$ cat src/rtl/tpic_frame_shifter.sv
// Serialises a WIDTH-bit relay image into a daisy-chained TPIC shift-register string,
// latches it with an RCK pulse and verifies the chain by reading back its serial output.
module tpic_frame_shifter #(
    parameter int unsigned WIDTH      = 300,
    parameter int unsigned CLK_DIV    = 2,
    parameter int unsigned RCK_CYCLES = 2,
    parameter int unsigned VERIFY     = 1
) (
    input  logic             clk,
    input  logic             reset_n,
    input  logic [WIDTH-1:0] data,
    input  logic             start,
    input  logic             auto_update,
    input  logic             err_clr,
    input  logic             sin,
    output logic             sclk,
    output logic             sout,
    output logic             rck,
    output logic             en_n,
    output logic             busy,
    output logic             done,
    output logic [WIDTH-1:0] readback,
    output logic             chain_ok,
    output logic             chain_err,
    output logic [15:0]      frame_cnt
);

    localparam int unsigned MAX_PH = (CLK_DIV > RCK_CYCLES) ? CLK_DIV : RCK_CYCLES;
    localparam int unsigned PH_W   = $clog2(MAX_PH + 1);
    localparam int unsigned BIT_W  = $clog2(WIDTH);

    typedef enum logic [1:0] {
        S_IDLE     = 2'd0,
        S_SHIFT_LO = 2'd1,
        S_SHIFT_HI = 2'd2,
        S_RCK      = 2'd3
    } state_e;

    state_e             state_q, state_d;
    logic [PH_W-1:0]    ph_q, ph_d;
    logic [BIT_W-1:0]   bit_q, bit_d;
    logic [WIDTH-1:0]   shreg_q, shreg_d;
    logic [WIDTH-1:0]   snap_q, snap_d;
    logic [WIDTH-1:0]   shipped_q, shipped_d;
    logic [WIDTH-1:0]   rb_sh_q, rb_sh_d;
    logic [WIDTH-1:0]   readback_q, readback_d;
    logic               sclk_q, sclk_d;
    logic               sout_q, sout_d;
    logic               rck_q, rck_d;
    logic               en_n_q, en_n_d;
    logic               busy_q, busy_d;
    logic               done_q, done_d;
    logic               chain_ok_q, chain_ok_d;
    logic               chain_err_q, chain_err_d;
    logic               pending_q, pending_d;
    logic               prev_valid_q, prev_valid_d;
    logic [15:0]        frame_cnt_q, frame_cnt_d;

    logic               trigger;
    logic               ph_last;
    logic               bit_last;
    logic               frame_end;
    logic               err_set;

    assign trigger   = start | pending_q | (auto_update & (data != shipped_q));
    assign ph_last   = (state_q == S_RCK) ? (ph_q == PH_W'(RCK_CYCLES - 1))
                                          : (ph_q == PH_W'(CLK_DIV - 1));
    assign bit_last  = (bit_q == BIT_W'(WIDTH - 1));
    assign frame_end = (state_q == S_RCK) & ph_last;

    // State register
    always_ff @(posedge clk or negedge reset_n) begin
        if (!reset_n) begin
            state_q <= S_IDLE;
        end else begin
            state_q <= state_d;
        end
    end

    // Next-state logic
    always_comb begin
        state_d = state_q;
        case (state_q)
            S_IDLE:     if (trigger) state_d = S_SHIFT_LO;
            S_SHIFT_LO: if (ph_last) state_d = S_SHIFT_HI;
            S_SHIFT_HI: if (ph_last) state_d = bit_last ? S_RCK : S_SHIFT_LO;
            S_RCK:      if (ph_last) state_d = S_IDLE;
            default:    state_d = S_IDLE;
        endcase
    end

    // Datapath and output next values
    always_comb begin
        ph_d         = ph_q;
        bit_d        = bit_q;
        shreg_d      = shreg_q;
        snap_d       = snap_q;
        shipped_d    = shipped_q;
        rb_sh_d      = rb_sh_q;
        readback_d   = readback_q;
        en_n_d       = en_n_q;
        chain_ok_d   = chain_ok_q;
        pending_d    = pending_q;
        prev_valid_d = prev_valid_q;
        frame_cnt_d  = frame_cnt_q;
        err_set      = 1'b0;

        if ((state_d != state_q) || (state_q == S_IDLE)) begin
            ph_d = '0;
        end else begin
            ph_d = ph_q + PH_W'(1);
        end

        case (state_q)
            S_IDLE: begin
                if (trigger) begin
                    shreg_d   = data;
                    snap_d    = data;
                    bit_d     = '0;
                    pending_d = 1'b0;
                end
            end
            S_SHIFT_LO: begin
                if (ph_last) rb_sh_d = {rb_sh_q[WIDTH-2:0], sin};
            end
            S_SHIFT_HI: begin
                if (ph_last) begin
                    shreg_d = {shreg_q[WIDTH-2:0], 1'b0};
                    bit_d   = bit_q + BIT_W'(1);
                end
            end
            default: ;
        endcase

        if ((state_q != S_IDLE) && start) pending_d = 1'b1;

        // Frame completion: commit image, publish readback, run chain check
        if (frame_end) begin
            shipped_d    = snap_q;
            readback_d   = rb_sh_q;
            frame_cnt_d  = frame_cnt_q + 16'd1;
            en_n_d       = 1'b0;
            prev_valid_d = 1'b1;
            if (VERIFY != 0) begin
                if (prev_valid_q) begin
                    chain_ok_d = (rb_sh_q == shipped_q);
                    err_set    = (rb_sh_q != shipped_q);
                end else begin
                    chain_ok_d = 1'b0;
                end
            end
        end

        if (err_set) begin
            chain_err_d = 1'b1;
        end else if (err_clr) begin
            chain_err_d = 1'b0;
        end else begin
            chain_err_d = chain_err_q;
        end

        done_d = frame_end;
        busy_d = (state_d != S_IDLE);
        sclk_d = (state_d == S_SHIFT_HI);
        rck_d  = (state_d == S_RCK);
        sout_d = (state_d == S_SHIFT_LO) ? shreg_d[WIDTH-1] : sout_q;
    end

    always_ff @(posedge clk or negedge reset_n) begin
        if (!reset_n) begin
            ph_q         <= '0;
            bit_q        <= '0;
            shreg_q      <= '0;
            snap_q       <= '0;
            shipped_q    <= '0;
            rb_sh_q      <= '0;
            readback_q   <= '0;
            sclk_q       <= 1'b0;
            sout_q       <= 1'b0;
            rck_q        <= 1'b0;
            en_n_q       <= 1'b1;
            busy_q       <= 1'b0;
            done_q       <= 1'b0;
            chain_ok_q   <= 1'b0;
            chain_err_q  <= 1'b0;
            pending_q    <= 1'b0;
            prev_valid_q <= 1'b0;
            frame_cnt_q  <= '0;
        end else begin
            ph_q         <= ph_d;
            bit_q        <= bit_d;
            shreg_q      <= shreg_d;
            snap_q       <= snap_d;
            shipped_q    <= shipped_d;
            rb_sh_q      <= rb_sh_d;
            readback_q   <= readback_d;
            sclk_q       <= sclk_d;
            sout_q       <= sout_d;
            rck_q        <= rck_d;
            en_n_q       <= en_n_d;
            busy_q       <= busy_d;
            done_q       <= done_d;
            chain_ok_q   <= chain_ok_d;
            chain_err_q  <= chain_err_d;
            pending_q    <= pending_d;
            prev_valid_q <= prev_valid_d;
            frame_cnt_q  <= frame_cnt_d;
        end
    end

    assign sclk      = sclk_q;
    assign sout      = sout_q;
    assign rck       = rck_q;
    assign en_n      = en_n_q;
    assign busy      = busy_q;
    assign done      = done_q;
    assign readback  = readback_q;
    assign chain_ok  = chain_ok_q;
    assign chain_err = chain_err_q;
    assign frame_cnt = frame_cnt_q;

endmodule
$ cat config.mk
export PLATFORM = asap7
export DESIGN_NAME = tpic_frame_shifter
export DESIGN_NICKNAME = d
export VERILOG_FILES = /design/src/rtl/tpic_frame_shifter.sv
export SDC_FILE = /design/constraint.sdc
export NUM_CORES = 2
export LEC_CHECK = 0
export BUFFER_PORTS_ARGS = -buffer_cell BUFx4_ASAP7_75t_R
export CAP_MARGIN = 20
export CORE_ASPECT_RATIO = 0.75
export CORE_MARGIN = 2
export CORE_UTILIZATION = 25
export CORNER = WC
export CTS_CLUSTER_SIZE = 20
export DETAILED_ROUTE_END_ITERATION = 8
export RECOVER_POWER = 25
export SYNTH_ARGS = -nofsm -noshare
export SYNTH_HDL_FRONTEND = slang
export SYNTH_SLANG_ARGS = --single-unit
$ cat constraint.sdc
# times in ps, capacitances in fF
create_clock -name clk -period 670 [get_ports clk]
set_clock_uncertainty 15 [all_clocks]
set_input_delay 33.5 -clock clk [delete_from_list [all_inputs] [get_ports clk]]
set_output_delay 33.5 -clock clk [all_outputs]
set_load 0.5 [all_outputs]
# --- After elaboration in Yosys (flattened, before gate mapping) ---
# Index checks and enable logic that the tools add are counted.
op_classes:
  addsub: 3
  n_mul: 0
  div_mod_pow: 0
  n_lt_le_gt_ge: 0
  n_eq_ne: 14
  n_shift: 0
  mux: 21
  bitwise_logic: 4
  reduce_logical: 13
ops:
  columns: ["operator", "n"]
  rows:
  - ["$mux W300", 2]
  - ["$ne A300 B300 Y1", 2]
  - ["$pmux W300 S2", 1]
  - ["$eq A300 B300 Y1", 1]
  - ["$mux W9", 2]
  - ["$pmux W9 S2", 1]
  - ["$add A16 B1 Y16 const B", 1]
  - ["$mux W2", 6]
  - ["$reduce_bool A2 Y1", 6]
  - ["$add A9 B1 Y9 const B", 1]
  - ["$eq A9 B9 Y1 const B", 1]
  - ["$eq A2 B2 Y1 const B", 4]
  - ["$mux W1", 8]
  - ["$pmux W2 S4", 1]
  - ["$eq A2 B1 Y1 const B", 3]
  - ["$reduce_and A2 Y1", 3]
  - ["$ne A2 B2 Y1 const B", 2]
  - ["$reduce_and A3 Y1", 1]
  - ["$add A2 B1 Y2 const B", 1]
  - ["$and A1 B1 Y1", 2]
  - ["$logic_not A2 Y1", 1]
  - ["$ne A2 B2 Y1", 1]
  - ["$or A1 B1 Y1", 2]
  - ["$logic_and A1 B1 Y1", 1]
  - ["$logic_or A1 B1 Y1", 1]
totals:
  reg_bits: 1539
  latchBits: 0
  mem_bits_rw: 0
  rom_bits: 0
  inputBits: 306
  output_inout_bits: 324
  n_memories: 0

# --- Depth between registers and ports, before layout ---
depth:
  word_depth: 8
  depth_mapped: 12
  depth_no_buf: 9

# --- Worst setup path before layout ---
# OpenSTA, ideal clock, no wires.
synth_path:
  kind: "register -> register"
  from: "reg shipped_q[22]"
  to: "reg snap_q[100]"
  setup_ps: 34.8
  arrival_ps: 650.7
  required_time_ps: 620.2
  slack_ps: -30.5
  stages_incl_launch_ff: 13
  path_buffers: 3
  synth_period_minus_slack_ps: 700.5
  cell_sequence: "DFFASRHQNx1 -> XOR2x2 -> AND4x1 -> AND5x1 -> AND4x1 -> AND5x1 -> AND4x1 -> NOR3x1 -> BUFx3 -> BUFx3 -> BUFx3 -> NOR2x1 -> AO21x1"
synth_via:
  elab_chain_cells: 4
synth_lines:
  columns: ["element", "line_no", "source"]
  rows:
  - ["start: declaration", "44", "logic [WIDTH-1:0] shipped_q, shipped_d;"]
  - ["start signal: assignment", "194", "shipped_q <= shipped_d;"]
  - ["$ne A300 B300 Y1", "65", "assign trigger = start | pending_q | (auto_update & (data != shipped_q));"]
  - ["$and A1 B1 Y1", "65", null]
  - ["$or A1 B1 Y1", "65", null]
  - ["$reduce_and A2 Y1 (no source line)", null, null]
  - ["end signal: assignment", "193", "snap_q <= snap_d;"]
  - ["end: declaration", "43", "logic [WIDTH-1:0] snap_q, snap_d;"]
# Every way passes these cells.
# A chain may end at the register's enable or synchronous reset.

# --- Worst setup path after layout ---
layout_path:
  from: "reg shipped_q[144]"
  to: "reg sout_q (netlist: sout)"
layout_via:
  elab_chain_cells: 6
  elab_cells_between_ends: 8
  cone_classes: "eq/ne: 2; mux: 4; bitwise: 2"
layout_lines:
  columns: ["element", "line_no", "source"]
  rows:
  - ["$ne A300 B300 Y1 *", "65", null]
  - ["$and A1 B1 Y1 *", "65", null]
  - ["$or A1 B1 Y1 *", "65", null]
  - ["$mux W2", "84", "S_IDLE: if (trigger) state_d = S_SHIFT_LO;"]
  - ["$pmux W2 S4", "83", "case (state_q)"]
  - ["$eq A2 B1 Y1", "166", "sout_d = (state_d == S_SHIFT_LO) ? shreg_d[WIDTH-1] : sout_q;"]
  - ["end signal: assignment", "198", "sout_q <= sout_d;"]
  - ["end: declaration", "48", "logic sout_q, sout_d;"]
# Every way passes the cells marked *; elsewhere a longest branch is shown, timed or not. The select of a mux whose other input is x is not followed.

==> run_results.csv <==
group,metric,value,unit
status,status,"complete, but fails checks",
status,violations,"slew limit, setup timing",
worst_setup_path,reg2reg_depth,12,
timing,slew_headroom,-72.14,%
layout,fin_cells,11250,
layout,mostFrequentLayoutCells,"BUFx2 (1959), DFFASRHQNx1 (1539), TIEHIx1 (1539)",
power,irDropWorstVdd,2.592,mV
clocking,cts_root_buffer,"BUFx16f",
timing,fmax,1259,MHz
layout,multi_input_area,426.7,µm²
worst_setup_path,cp.required,780,ps
layout,regArea,583.4,µm²
worst_setup_path,cp-start-kind,"register",
worst_setup_path,crit_arrival,905,ps
global_route,grt-ovfl-total,0,
global_route,grt_pass1_vias,70670,
layout,nets,10780,
logic_synthesis,avgSynthCellArea,0.1642,µm²
timing,rsz0062_at_grt,"true",
power,p_leak,17010,nW
layout,drive_above_1_share,41.61,%
routing,drcViolationCount,0,
logic_synthesis,synth_cell_types,34,
die,initial_utilization,25.12,%
timing,min_period,794.4,ps
logic_synthesis,synth.cell_area,1069,µm²
clocking,clk_pin_slew,22,ps
worst_setup_path,rrSetupSlack,-124,ps
place,place_area,1264,µm²
timing,worst_pin_slew,550.8,ps
power,p_per_area,2725,nW/µm²
logic_synthesis,yosysTopAreaCell,"DFFASRHQNx1",
place,place_hpwl,34.28,mm
routing,drtAntennaViolNets,0,
timing,holdWs,12.33,ps
routing,viasPerCell,7.719,
timing,min_period_over_period,118.6,%
layout,final_common_cell,"BUFx2",
global_route,grt_start_max_net_pins,87,
die,num_rows,209,
layout,diodes,0,
die,core,4257,µm²
layout,areaGrowthSynthToFinish,31.66,%
worst_setup_path,critPathMaxFanout,25,
logic_synthesis,synth.top_cell.area_share,54.55,%
global_route,grt_pass1_wl,57.98,mm
die,die_area,4822,µm²
layout,final_area,1408,µm²
clocking,ctsLongestPathBuffers,4,
place,dp_cells,9883,
run,cap_violations,0,
die,die_w,79.52,µm
global_route,grt_use_total,10.61,%
place,io_buffer_count,629,
clocking,clk_latency,173,ps
timing,finalSetupViolCount,691,
logic_synthesis,ys_warn_count,1,
clocking,cts_buffers,94,
timing,hold_viol,0,
die,io-pin-count,630,
die,chipHeight,60.64,µm
worst_setup_path,worst-setup-path-type,"reg -> reg",
timing,drv_slew,567,
timing,setup_ws,-124.4,ps
logic_synthesis,synth_area_leaders,"DFFASRHQNx1 (55%), XOR2x2 (8.1%), AOI21x1 (5.8%)",
hold_path,worstHoldPathCells,6,
routing,via_count,86810,
place,place.gp.congestion,0.6901,
hold_path,hold_class,"in -> reg",
routing,routedWlPerCell,3.963,µm
logic_synthesis,netlist_instances,6513,
logic_synthesis,ys_ff_latch,1539,
worst_setup_path,end_kind,"register",
logic_synthesis,yosysSeqAreaShare,54.55,%
clocking,clkSinkCount,1539,
layout,fill_cells,19610,
routing,drtPass1Iterations,6,
clocking,htree_levels,3,
clocking,tritoncts,"done",
routing,finalWirelength,44.58,mm
routing,drt-initial-drc-count,2892,
==> path summary, 6_finish.rpt <==
| kind | start | end |
|---|---|---|
| min in group asynchronous | reset_n | snap_q[192] |
| max | shipped_q[144] | sout |
| max in group asynchronous | reset_n | readback[166] |
| min | data[222] | snap_q[222] |
| max reg2reg | shipped_q[144] | sout |
| min reg2reg | bit_q[7] | bit_q[7] |
==> metal layers <==
| metal | routed length [µm] | part of all wire, % | track usage, % |
|---|---|---|---|
| M2 | 14260 | 32 | 23.15 |
| M3 | 19300 | 43 | 19.20 |
| M4 | 9028 | 20 | 7.469 |
| M5 | 1745 | 3.9 | 2.468 |
| M6 | 211 | 0.47 | 0.3952 |
| M7 | 32 | 0.072 | 0.03864 |
==> Yosys cell counts <==
library cell,count
BUFx4f,6
OA31x2,1
INVx1,684
BUFx3,29
AND4x1,56
AND2x2,544
AND5x1,34
OR3x1,9
DFFASRHQNx1,1539
XNOR2x2,12
OA22x2,4
OR2x2,8
OAI21x1,9
NOR2x1,308
AOI22x1,5
OA21x2,377
INVx2,1
OR5x1,30
XNOR2x1,1
TIEHIx1,1
AND3x1,302
XOR2x2,542
AO22x1,15
AO32x1,2
OAI22x1,18
OR4x1,64
BUFx2,370
NOR3x1,1
NAND2x1,383
AOI211x1,1
OA211x2,5
AO221x1,308
AO21x1,310
AOI21x1,534
==> area by class of cell <==
cell class | instances | share of cell area, %
sequential | 1539 | 41.43
multi-input combinational | 3883 | 30.30
timing repair buffer | 2735 | 16.57
tie | 1539 | 4.781
clock buffer | 125 | 3.155
inverter | 685 | 2.132
tap | 734 | 1.520
clock inverter | 7 | 0.1098
==> report_power, final <==
| group | leakage, nW | switching (mW) | internal [mW] |
|---|---|---|---|
| Sequential | 3190 | 0.0238 | 1.40 |
| Combinational | 12800 | 0.241 | 0.186 |
| Clock | 1010 | 0.793 | 1.18 |
==> registers in the layout (all words and copies together), names as in the netlist <==
name          flops
bit_q             9
busy              1
chain_err         1
chain_ok          1
done              1
en_n              1
frame_cnt        16
pending_q         1
ph_q              2
prev_valid_q      1
rb_sh_q         300
rck               1
readback        300
sclk              1
shipped_q       300
shreg_q         300
snap_q          300
sout              1
state_q           2
==> what timing repair did <==
action                                  4_1_cts  5_1_grt
pin swaps                                    55       10
setup buffers                                 8        1
endpoints found under the setup margin      615      648
cloned                                       20        0
hold buffers                               1203        0
endpoints found under the hold margin      1403        0
==> critical path, stage by stage (launching register included) <==
cell	delay (ps)
DFFASRHQNx1	98
XOR2x2	62
AND4x2	70
AND5x1	66
AND4x1	53
AND5x1	71
AND4x2	73
OA31x2	54
BUFx6f	31
BUFx12f	29
BUFx12f	33
AOI211x1	39
AOI22x1	28
==> logic make-up (layout without fill, tap and decap cells) <==
logic type      Yosys count  in the layout  share of synthesized area [%]
compound gates         1589           1589                          16.92
buf+inv                1090           3552                          5.628
xor+xnor                555            555                          8.325
other cells               1           1539                       0.004090
simple gates           1739           1739                          14.57
flops                  1539           1539                          54.55
==> through the flow <==
step | setup WS [ps] | total power, mW | utilization [%] | TNS (ps)
3_5_place_dp | -118.8 | 1.774 | 29.69 | -54046
4_1_cts | -101.0 | 3.818 | 33.06 | -50459
2_1_floorplan | -5.652 | 1.608 | - | -1337
5_1_grt | -119.1 | 3.912 | 33.08 | -61580
6_report | -124.4 | 3.837 | 33.08 | -63301
3_3_place_gp | -119.4 | 1.773 | 29.69 | -53067
Power figures use the tool's default switching activity.
